### config.mk
export PLATFORM = ihp-sg13g2
export DESIGN_NAME = hazard_unit
export DESIGN_NICKNAME = d
export VERILOG_FILES = /design/src/rtl/hazard_unit.sv
export SDC_FILE = /design/constraint.sdc
export NUM_CORES = 1
export LEC_CHECK = 0
export BUFFER_PORTS_ARGS = -buffer_cell sg13g2_buf_2
export CAP_MARGIN = 10
export CORE_AREA = 18 18 81 84
export CTS_CLUSTER_SIZE = 8
export DETAILED_ROUTE_END_ITERATION = 10
export DIE_AREA = 0 0 99 102
export PLACE_DENSITY_LB_ADDON = 0.25
export REMOVE_ABC_BUFFERS = 1
export SLEW_MARGIN = 20
export SYNTH_ARGS = -nofsm -noshare
export SYNTH_HDL_FRONTEND = slang
export SYNTH_SLANG_ARGS = --single-unit
### constraint.sdc
create_clock -name clk -period 1.5 [get_ports clk]
set_clock_uncertainty 0.2 [all_clocks]
set_input_delay 0.075 -clock clk [delete_from_list [all_inputs] [get_ports clk]]
set_output_delay 0.075 -clock clk [all_outputs]
set_load 0.1 [all_outputs]
### src/rtl/hazard_unit.sv
// hazard_unit: pipeline forwarding, load-use stall and two-cycle branch flush control.
// Optional performance counters are built only when HAZARD_PERF_CNT_EN is defined.
module hazard_unit (
  input  logic        clk,
  input  logic        reset,
  input  logic [4:0]  RsD,
  input  logic [4:0]  RtD,
  input  logic [4:0]  RsE,
  input  logic [4:0]  RtE,
  input  logic [5:0]  OPE,
  input  logic [4:0]  WriteRegE,
  input  logic [4:0]  WriteRegM,
  input  logic [4:0]  WriteRegW,
  input  logic        RegWriteE,
  input  logic        RegWriteM,
  input  logic        RegWriteW,
  input  logic        tontbE,
  output logic        stalF,
  output logic        stalD,
  output logic        flushE,
  output logic [1:0]  forwardAE,
  output logic [1:0]  forwardBE,
  output logic [15:0] stall_cnt,
  output logic [15:0] flush_cnt
);
  typedef enum logic {RUN, BR_SHADOW} state_t;
  state_t state;
  logic lwStall, inRun;
  logic [4:0] unusedWriteRegE;
  assign unusedWriteRegE = WriteRegE;
  function automatic logic [1:0] fwdSel(input logic [4:0] src);
    return (RegWriteM && WriteRegM != 5'd0 && WriteRegM == src) ? 2'b10 :
           (RegWriteW && WriteRegW != 5'd0 && WriteRegW == src) ? 2'b01 : 2'b00;
  endfunction
  assign lwStall = OPE == 6'b100011 && RegWriteE && RtE != 5'd0 && (RtE == RsD || RtE == RtD);
  assign inRun = state == RUN;
  always_comb begin
    stalF = !reset && inRun && !tontbE && lwStall;
    stalD = stalF;
    flushE = !reset && (!inRun || tontbE || lwStall);
    forwardAE = reset ? 2'b00 : fwdSel(RsE);
    forwardBE = reset ? 2'b00 : fwdSel(RtE);
  end
  // A taken branch in RUN leaves one more wrong-path instruction to kill next cycle.
  always_ff @(posedge clk)
    if (reset) state <= RUN;
    else state <= (inRun && tontbE) ? BR_SHADOW : RUN;
`ifdef HAZARD_PERF_CNT_EN
  logic [15:0] stallCnt, flushCnt;
  always_ff @(posedge clk)
    if (reset) begin
      stallCnt <= '0;
      flushCnt <= '0;
    end else begin
      if (stalD && stallCnt != 16'hFFFF) stallCnt <= stallCnt + 16'd1;
      if (flushE && flushCnt != 16'hFFFF) flushCnt <= flushCnt + 16'd1;
    end
  assign stall_cnt = stallCnt;
  assign flush_cnt = flushCnt;
`else
  assign stall_cnt = 16'd0;
  assign flush_cnt = 16'd0;
`endif
endmodule

Word-level counts from Yosys, hierarchy flattened
Cells that the tools add are included.

Equality and inequality tests: 7. Reductions and logical operators: 22. Bitwise operators: 1. Multiplexer cells: 7.

Operator list (number): $eq A5 B5 Y1 (6); $reduce_bool A5 Y1 (3); $logic_and A1 B1 Y1 (14); $mux W2 (4); $eq A6 B6 Y1 const B (1); $logic_or A1 B1 Y1 (3); $mux W1 (3); $logic_not A1 Y1 (2); $not A1 Y1 (1).

Register bits after elaboration: 1. Word-level logic and storage cells: 38. Input bits: 47.

Logic depth before layout (Yosys ltp)
Gate-level depths: netlist of run 1.

Depth in word-level cells: 6. Gate-level depth with buffers: 5.

Worst setup path after synthesis of run 1
OpenSTA, ideal clock, no wires.

Path type: in2out. Start: input RtE[1]. End: output stalF. Path buffers: 1. Stages on the path: 5. Path slack: -1.002 ns. Data required time: 1.225 ns. Data arrival time: 2.227 ns. Cell sequence: xor2_1 nor3_1 a22oi_1 nor4_1 buf_1.

Word-level cells in the longest chain between the ends: 4. Elaborated cells on any way between the ends: 7. Those cells by class: 2 x eq/ne; 5 x reduce/logical.

RTL lines: from (decl) (line 9) `input logic [4:0] RtE,`; $eq A5 B5 Y1 / $reduce_bool A5 Y1 (equally long branches) (line 35) `assign lwStall = OPE == 6'b100011 && RegWriteE && RtE != 5'd0 && (RtE == RsD || RtE == RtD);`; $logic_or A1 B1 Y1 / $logic_and A1 B1 Y1 (equally long branches) (line 35); $logic_and A1 B1 Y1 (*) (line 35); $logic_and A1 B1 Y1 (*) (line 38) `stalF = !reset && inRun && !tontbE && lwStall;`; to (decl) (line 18) `output logic stalF,`.

Every way passes the cells marked *; elsewhere a longest branch is shown, timed or not.

Worst setup path after layout of run 1
Start: input RtE[1]. End: output stalD.

Word-level cells in the longest chain between the ends: 4. Elaborated cells on any way between the ends: 7. Those cells by class: 2 x eq/ne; 5 x reduce/logical.

RTL lines: $eq A5 B5 Y1 / $reduce_bool A5 Y1 (equally long branches) (line 35); $logic_or A1 B1 Y1 / $logic_and A1 B1 Y1 (equally long branches) (line 35); $logic_and A1 B1 Y1 (*) (line 35); $logic_and A1 B1 Y1 (*) (line 38); to (decl) (line 19) `output logic stalD,`.

Marked as above.

==> flow_metrics.env, run 1 <==
export IMPL_drt_first_iter_violations=30
export IMPL_ant_nets=0
export IMPL_tap_cells=0
export IMPL_avgSynthCellArea_sq_um=10.6
export IMPL_largest_reg_flops=1
export IMPL_fin_crit_sh_pct=84.8
export IMPL_yosysWarnings=1
export IMPL_dieArea_sq_um=10100
export IMPL_wl_per_cell_microns=24.5
export IMPL_worstRegToRegCells=1
export IMPL_gp_congestion=0.546
export IMPL_power_internal_mw=0.0994
export IMPL_ir_drop_mv=0.731
export IMPL_p_sw_share_pct=68.4
export IMPL_top_register="state"
export IMPL_synth_compound_area_share_pct=4.49
export IMPL_comb_power_mw=0.276
export IMPL_track_usage_pct=4.37
export IMPL_p_seq_mw=0.0386
export IMPL_crit_family="buffers and inverters"
export IMPL_grt_pass1_wl_microns=4870
export IMPL_worstPathArrival_ns=1.00
export IMPL_clock_latency_ns=0
export IMPL_dp_cells=145
export IMPL_fin_nets=194
export IMPL_synth_area_mux_share_pct=0
export IMPL_hold_buffers=0
export IMPL_status="complete, no violations"
export IMPL_grt_setup_unrepaired="false"
export IMPL_path_cells="buf_2 > xor2_1 > nor3_1 > a22oi_1 > nor4_1 > buf_2"
export IMPL_power_density_nw_per_um2=214
export IMPL_p_leak_nw=161
export IMPL_drv_fanout=0
export IMPL_maxCapViolations=0
export IMPL_crit_type="in -> out"
export IMPL_final_common_cell="buf_2"
export IMPL_cts_resized=0
export IMPL_grt_max_degree=6
export IMPL_power_leader="combinational cells"
export IMPL_initial_core_util_pct=26.2
export IMPL_finalNonFillerCells=145
export IMPL_synth_top_area_share_pct=27.6
export IMPL_worst_path_max_delay_cell="buf_2"
export IMPL_num_antenna_cells=0
export IMPL_io_buffers=48
export IMPL_place_ws_ns=0.235
export IMPL_synthTopCellsByArea="xor2_1 28%, buf_1 23%, xnor2_1 14%"
export IMPL_core_sq_um=4010
export IMPL_drtPass1Iterations=3
export IMPL_synth_seq_cells=1
export IMPL_synth_distinct_cells=18
export IMPL_vias_per_cell=4.40
export IMPL_drcViolationCount=0
export IMPL_yosys_area_top_type="xor2_1"
export IMPL_io_pins=86
export IMPL_slew_violations=0
export IMPL_holdCritPathClass="in -> reg"
export IMPL_period_needed_ns=1.27
export IMPL_fp_dieH_microns=102
export IMPL_cp_end_kind="output pin"
export IMPL_setup_violations=0
export IMPL_max_stage_delay_ns=0.27
export IMPL_fin_worst_hold_slack_ns=0.0147
export IMPL_setup_ws_ns=0.228
export IMPL_worstMarginPinSlew_ns=0.282
export IMPL_max_freq_ghz=0.786
export IMPL_synth_xor_area_share_pct=41.5
export IMPL_synth_comb_area_leader="XOR/XNOR gates"
export IMPL_routed_wl_microns=3550
export IMPL_postSynthCellCount=99
export IMPL_layout_drive_gt1_share_pct=33.1
export IMPL_mostFrequentLayoutCells="48 x buf_2, 32 x tielo, 20 x xor2_1"
export IMPL_critPathBufInv=2
export IMPL_rows=17
export IMPL_die_w_microns=99
export IMPL_cts_setup_buffers=0
export IMPL_worstPathRequired_ns=1.22
export IMPL_cp_depth=6
export IMPL_post_route_util_pct=36.7
export IMPL_crit_path_frequent_cell="buf_2"
export IMPL_power_frac_comb_pct=87.7
export IMPL_antenna_found_initial=0
export IMPL_seqPwrFrac_pct=12.2
export IMPL_seq_area_frac_synth_pct=4.66
export IMPL_path_clk_slew_ns=0
export IMPL_yosys_area_share_simple_pct=24.2
export IMPL_relSlewSlack_pct=88.8
export IMPL_cp_start_kind="primary input"
export IMPL_synth_area_sq_um=1050
export IMPL_crit_fanout=5
export IMPL_hold_depth=2
export IMPL_reg_top3="state: 1 flops"
export IMPL_dp_hpwl_microns=3310
export IMPL_hold_viol_final=0
export IMPL_syn2layout_area_growth_pct=40.1
export IMPL_power_switching_mw=0.215
export IMPL_vias=638
export IMPL_grt_pass1_vias=645
export IMPL_globalRouteOverflowTotal=0
## final timing paths
kind / startpoint / end / slack, ns
setup / recovery: RtE[1] / stalD / 0.23
hold / removal: reset / state$_SDFF_PP0_ / 0.01
hold reg to reg: state$_SDFF_PP0_ / state$_SDFF_PP0_ / 0.06
setup reg to reg: state$_SDFF_PP0_ / state$_SDFF_PP0_ / 0.92
## through the flow
| step | TNS [ns] | power (mW) | cell area (sq um) |
|---|---|---|---|
| floorplan | -3.52 | 0.249 | 1040 |
| global route | 0 | 0.329 | 1470 |
| CTS | 0 | 0.311 | 1470 |
| global placement | 0 | 0.307 | 1470 |
| finish | 0 | 0.315 | 1470 |
| detailed placement | 0 | 0.311 | 1470 |
## cells in the mapped netlist, drive strengths merged
master  instances
buf            33
xor2           20
tielo           1
inv             2
and2            2
nor3            7
a22oi           1
or4             2
o21ai           4
nand2b          1
nor4            5
tiehi           1
nor2            2
xnor2          10
nand3           5
or2             1
dfrbpq          1
nand4           1
## per-layer routing
metal	up-vias	global-route usage, %	share of wire [%]	wire (microns)
Metal1	355	-	-	-
Metal2	283	11.4	55	1960
Metal3	0	6.58	45	1600
Metal4	0	0	0	0
Metal5	-	0	0	0
## cell type report
cell class	count	area [sq um]
multi-input combinational	61	737
inverter	2	10.9
tie	33	240
timing repair buffer	48	435
fill	290	2540
sequential	1	49.0
## power groups by stage
| stage | Sequential [mW] | Combinational [mW] | Clock (mW) |
|---|---|---|---|
| detailed placement | 0.0386 | 0.272 | 0 |
| global route | 0.0387 | 0.291 | 0 |
| global placement | 0.0386 | 0.268 | 0 |
| CTS | 0.0386 | 0.272 | 0 |
| floorplan | 0.0384 | 0.211 | 0 |
## cell families after synthesis
kind of cell           after synthesis
AO/OA/AOI/OAI                        5
other                                2
XOR/XNOR                            30
flip-flops                           1
buffers and inverters               35
AND/OR/NAND/NOR                     26
Note: power is estimated with default switching activity, not from simulation.
==> run 2: changes to the inputs <==
==> constraint.sdc (replaced) <==
create_clock -name clk -period 1.1 [get_ports clk]
set_clock_uncertainty 0.2 [all_clocks]
set_input_delay 0.055 -clock clk [delete_from_list [all_inputs] [get_ports clk]]
set_output_delay 0.055 -clock clk [all_outputs]
set_load 0.1 [all_outputs]
==> run 2 against run 1 <==
Effect of this change:
- the flow now finishes with violations (negative setup slack)
- critical path depth increased by 1
- hold slack improved by 0.022 ns
- flip-flop and latch count unchanged
- design area increased by 48%
- sequential power increased by 37%
- utilization increased by 18 points
- via count increased by 4.5%
- combinational power increased by 63%
==> flow_metrics.env, run 2 (synthesis gave the netlist of run 1 again) <==
export IMPL_status="complete, but fails checks"
export IMPL_violations="negative setup slack"
export IMPL_worst_path_max_delay_cell="or4_1"
export IMPL_worstMarginPinSlew_ns=0.179
export IMPL_clock_latency_ns=0
export IMPL_grt_pass1_vias=764
export IMPL_p_sw_share_pct=60.7
export IMPL_rows=17
export IMPL_seqPwrFrac_pct=10.5
export IMPL_power_leader="combinational cells"
export IMPL_gp_congestion=0.555
export IMPL_drtPass1Iterations=3
export IMPL_comb_power_mw=0.449
export IMPL_fin_worst_hold_slack_ns=0.0372
export IMPL_maxCapViolations=0
export IMPL_power_frac_comb_pct=89.5
export IMPL_setup_violations=6
export IMPL_p_leak_nw=138
export IMPL_globalRouteOverflowTotal=0
export IMPL_track_usage_pct=4.74
export IMPL_hold_viol_final=0
export IMPL_drv_fanout=0
export IMPL_power_mw=0.502
export IMPL_path_clk_slew_ns=0
export IMPL_relSlewSlack_pct=92.9
export IMPL_wl_per_cell_microns=24.2
export IMPL_wl_metal2_microns=2210
export IMPL_vias=667
export IMPL_routed_wl_microns=3870
export IMPL_path_cells="buf_16 > or4_1 > o21ai_1 > nor4_2 > nor3_2 > buf_2 > buf_16"
export IMPL_antenna_found_initial=0
export IMPL_vias_per_cell=4.17
export IMPL_p_seq_mw=0.0529
export IMPL_initial_core_util_pct=26.2
export IMPL_rrSetupSlack_ns=0.50
export IMPL_dp_hpwl_microns=3450
export IMPL_hold_depth=3
export IMPL_setup_ws_ns=-0.0296
export IMPL_worstHoldStart="tontbE"
export IMPL_power_internal_mw=0.197
export IMPL_wl_metal3_microns=1650
export IMPL_placed_area_sq_um=1810
export IMPL_crit_path_frequent_cell="buf_16"
export IMPL_tap_cells=0
export IMPL_die_w_microns=99
export IMPL_crit_type="in -> out"
export IMPL_cp_end_kind="output pin"
export IMPL_grt_setup_unrepaired="true"
export IMPL_power_density_nw_per_um2=230
export IMPL_min_to="state$_SDFF_PP0_"
export IMPL_postLayoutCellArea_sq_um=2180
export IMPL_crit_fanout=3
export IMPL_grt_max_degree=6
export IMPL_wl_metal4_microns=0
export IMPL_max_freq_ghz=0.885
export IMPL_ir_drop_mv=1.43
export IMPL_reg_top3="state: 1 flops"
export IMPL_syn2layout_area_growth_pct=108
export IMPL_fin_nets=209
export IMPL_period_needed_ns=1.13
export IMPL_num_antenna_cells=0
export IMPL_r2r_start="state$_SDFF_PP0_"
export IMPL_cp_start_kind="primary input"
export IMPL_timing_rr_end="state$_SDFF_PP0_"
export IMPL_fin_crit_sh_pct=103
export IMPL_final_common_cell="buf_2"
export IMPL_holdCritPathClass="in -> reg"
export IMPL_layout_drive_gt1_share_pct=40.0
export IMPL_core_sq_um=4010
export IMPL_fp_dieH_microns=102
export IMPL_ant_nets=0
export IMPL_worstPathArrival_ns=0.87
export IMPL_drcViolationCount=0
export IMPL_slew_violations=0
export IMPL_max_stage_delay_ns=0.20
export IMPL_io_pins=86
export IMPL_drt_first_iter_violations=20
export IMPL_top_register="state"
export IMPL_mostFrequentLayoutCells="33 x buf_2, 32 x tielo, 20 x xor2_1"
export IMPL_worstRegToRegCells=1
export IMPL_largest_reg_flops=1
export IMPL_dieArea_sq_um=10100
export IMPL_power_switching_mw=0.305
export IMPL_grt_pass1_wl_microns=5380
export IMPL_io_buffers=48
export IMPL_worstPathRequired_ns=0.84
[run 2: cell types whose count changed in the layout (fill, tap and decap cells not counted)]
cell    before  now
and2_1       2    0
and2_2       0    2
buf_1        0    8
buf_16       0   10
buf_2       48   33
buf_4        0    2
buf_8        0   10
nor3_1       7    4
nor3_2       0    3
nor4_1       5    1
nor4_2       0    4
[run 2: worst max path at each step]
stage | startpoint | to | slack [ns] | depth (start not counted)
floorplan | RtE[1] | stalD | -1.95 | 4
global placement | RtE[2] | stalF | -0.07 | 7
detailed placement | RtE[2] | stalF | -0.08 | 7
CTS | WriteRegM[4] | forwardBE[0] | -0.05 | 7
global route | WriteRegM[4] | forwardAE[0] | -0.11 | 7
finish | WriteRegM[4] | forwardAE[0] | -0.03 | 7
[run 2: power groups by stage]
stage	clock, mW	sequential, mW	combinational [mW]
detailed placement	0	0.0527	0.391
CTS	0	0.0529	0.414
global route	0	0.0530	0.470
global placement	0	0.0526	0.386
floorplan	0	0.0524	0.288
[run 2: stage by stage]
step | setup WS [ns] | utilization [%] | std cells | TNS [ns]
after global placement | -0.0720 | 45.2 | 156 | -0.281
after detailed placement | -0.0825 | 45.2 | 156 | -0.355
after global routing | -0.111 | 54.4 | 160 | -0.533
final | -0.0296 | 54.4 | 160 | -0.115
after CTS | -0.0481 | 49.7 | 159 | -0.136
after floorplan | -1.95 | - | 97 | -5.24
[run 2: per-layer routing]
layer,share of wire (%),global-route usage (%)
Metal5,0,0
Metal4,0,0
Metal3,43,7.47
Metal2,57,11.9
[run 2: timing repair]
action	4_1_cts	5_1_grt
setup endpoints to repair	6	7
pin swaps	16	12
hold buffers	0	0
setup buffers	4	1
gates resized for setup	15	15
[run 2: layout make-up]
| cell class | count | area, sq um |
|---|---|---|
| Inverter | 2 | 10.9 |
| Tie cell | 33 | 240 |
| Fill cell | 235 | 1830 |
| Multi-Input combinational cell | 61 | 806 |
| Timing Repair Buffer | 63 | 1080 |
| Sequential cell | 1 | 49.0 |
[run 2: worst max-delay path, delay by kind of cell]
family	cells	cell delay, ns
buffers and inverters	3	0.27
AO/OA/AOI/OAI	1	0.17
AND/OR/NAND/NOR	3	0.39
==> run 3: changes to the inputs <==
--- a/config.mk
+++ b/config.mk
@@ -7,10 +7,12 @@
 export LEC_CHECK = 0
 export BUFFER_PORTS_ARGS = -buffer_cell sg13g2_buf_2
 export CAP_MARGIN = 10
-export CORE_AREA = 18 18 81 84
+export CELL_PAD_IN_SITES_DETAIL_PLACEMENT = 1
+export CELL_PAD_IN_SITES_GLOBAL_PLACEMENT = 2
+export CORE_ASPECT_RATIO = 0.6
+export CORE_UTILIZATION = 14
 export CTS_CLUSTER_SIZE = 8
 export DETAILED_ROUTE_END_ITERATION = 10
-export DIE_AREA = 0 0 99 102
 export PLACE_DENSITY_LB_ADDON = 0.25
 export REMOVE_ABC_BUFFERS = 1
 export SLEW_MARGIN = 20
==> run 3 against run 2 <==
Effect of this change:
- the flow still finishes with violations (negative setup slack)
- critical path depth is the same
- global-route usage shrank 0.82 points
- utilization shrank 23 points
- via count grew 8.4%
- register-to-register slack is essentially flat
- die area grew 48%
- largest power group unchanged
==> flow_metrics.env, run 3 (synthesis gave the netlist of run 1 again) <==
export IMPL_status="complete, but fails checks"
export IMPL_violations="negative setup slack"
export IMPL_fin_worst_hold_slack_ns=0.0348
export IMPL_power_switching_mw=0.317
export IMPL_vias_per_cell=4.41
export IMPL_top_register="state"
export IMPL_drv_fanout=0
export IMPL_cp_start_kind="primary input"
export IMPL_p_leak_nw=315
export IMPL_globalRouteOverflowTotal=0
export IMPL_dieArea_sq_um=15000
export IMPL_path_clk_slew_ns=0
export IMPL_num_antenna_cells=0
export IMPL_syn2layout_area_growth_pct=113
export IMPL_r2r_start="state$_SDFF_PP0_"
export IMPL_ir_drop_mv=0.908
export IMPL_place_ws_ns=-0.157
export IMPL_vias=723
export IMPL_power_internal_mw=0.202
export IMPL_p_sw_share_pct=61.0
export IMPL_power_leader="combinational cells"
export IMPL_power_density_nw_per_um2=232
export IMPL_seqPwrFrac_pct=10.2
export IMPL_io_pins=86
export IMPL_mostFrequentLayoutCells="35 x buf_2, 32 x tielo, 20 x xor2_1"
export IMPL_crit_type="in -> out"
export IMPL_core_sq_um=7160
export IMPL_grt_pass1_wl_microns=6560
export IMPL_wl_per_cell_microns=28.2
export IMPL_io_buffers=48
export IMPL_dp_hpwl_microns=4130
export IMPL_finalNonFillerCells=164
export IMPL_path_cells="buf_8 > xor2_1 > nor3_2 > a22oi_1 > nor4_2 > buf_4 > buf_16"
export IMPL_hold_viol_final=0
export IMPL_drtPass1Iterations=2
export IMPL_worstPathRequired_ns=0.84
export IMPL_power_mw=0.519
export IMPL_die_w_microns=147
export IMPL_n_fill_cell=540
export IMPL_clock_latency_ns=0
export IMPL_track_usage_pct=3.92
export IMPL_dp_cells=161
export IMPL_period_needed_ns=1.12
export IMPL_crit_fanout=2
export IMPL_worstMarginPinSlew_ns=0.186
export IMPL_max_stage_delay_ns=0.16
export IMPL_reg_top3="state: 1 flops"
export IMPL_grt_max_degree=6
export IMPL_hold_buffers=0
export IMPL_postLayoutCellArea_sq_um=2230
export IMPL_initial_core_util_pct=14.7
export IMPL_worst_path_max_delay_cell="nor4_2"
export IMPL_max_freq_ghz=0.893
export IMPL_critPathBufInv=3
export IMPL_worstPathArrival_ns=0.87
export IMPL_rows=17
export IMPL_tns_ns=-0.0958
export IMPL_grt_pass1_vias=858
export IMPL_startpoint="RtD[1]"
export IMPL_relSlewSlack_pct=92.6
export IMPL_post_route_util_pct=31.2
export IMPL_grt_setup_unrepaired="true"
export IMPL_setup_ws_ns=-0.0201
export IMPL_setup_violations=6
export IMPL_maxCapViolations=0
export IMPL_crit_family="buffers and inverters"
export IMPL_drt_first_iter_violations=25
export IMPL_largest_reg_flops=1
export IMPL_gp_congestion=0.553
export IMPL_antenna_found_initial=0
export IMPL_cp_end_kind="output pin"
export IMPL_final_common_cell="buf_2"
export IMPL_fin_nets=213
export IMPL_p_seq_mw=0.0527
export IMPL_power_frac_comb_pct=89.8
export IMPL_placed_area_sq_um=1850
export IMPL_holdCritPathClass="in -> reg"
export IMPL_fin_crit_sh_pct=102
export IMPL_fp_dieH_microns=102
export IMPL_slew_violations=0
export IMPL_rrSetupSlack_ns=0.51
export IMPL_worstHoldStart="tontbE"
export IMPL_ant_nets=0
export IMPL_routed_wl_microns=4620
export IMPL_drcViolationCount=0
export IMPL_tap_cells=0
export IMPL_comb_power_mw=0.466
export IMPL_layout_drive_gt1_share_pct=40.9
## run 3: cell type report
cell class	count	area (sq um)	area share [%]
Sequential cell	1	49.0	2.19
Multi-Input combinational cell	61	827	37.0
Inverter	2	10.9	0.487
Timing Repair Buffer	67	1110	49.6
Tie cell	33	240	10.7
## run 3: layer usage
layer	vias to the layer above	track usage, %	routed length [microns]	share of wire (%)
Metal5	-	0	0	0
Metal4	0	0	10	0.22
Metal3	2	5.87	1880	41
Metal2	326	10.4	2730	59
Metal1	395	-	-	-
## run 3: power groups by stage
stage,clock [mW],sequential (mW),combinational [mW]
after global placement,0,0.0525,0.394
after floorplan,0,0.0524,0.288
after global routing,0,0.0530,0.487
after detailed placement,0,0.0526,0.402
after CTS,0,0.0526,0.444
## run 3: worst paths after layout
path,end,cells after the start
setup / recovery,stalF,7
hold / removal,state$_SDFF_PP0_,3
setup reg to reg,state$_SDFF_PP0_,1
hold reg to reg,state$_SDFF_PP0_,1
## run 3: repair_timing
| item | CTS | global route |
|---|---|---|
| setup endpoints to repair | 7 | 7 |
| pin swaps | 19 | 10 |
| gates resized for setup | 22 | 12 |
| setup buffers | 3 | 0 |
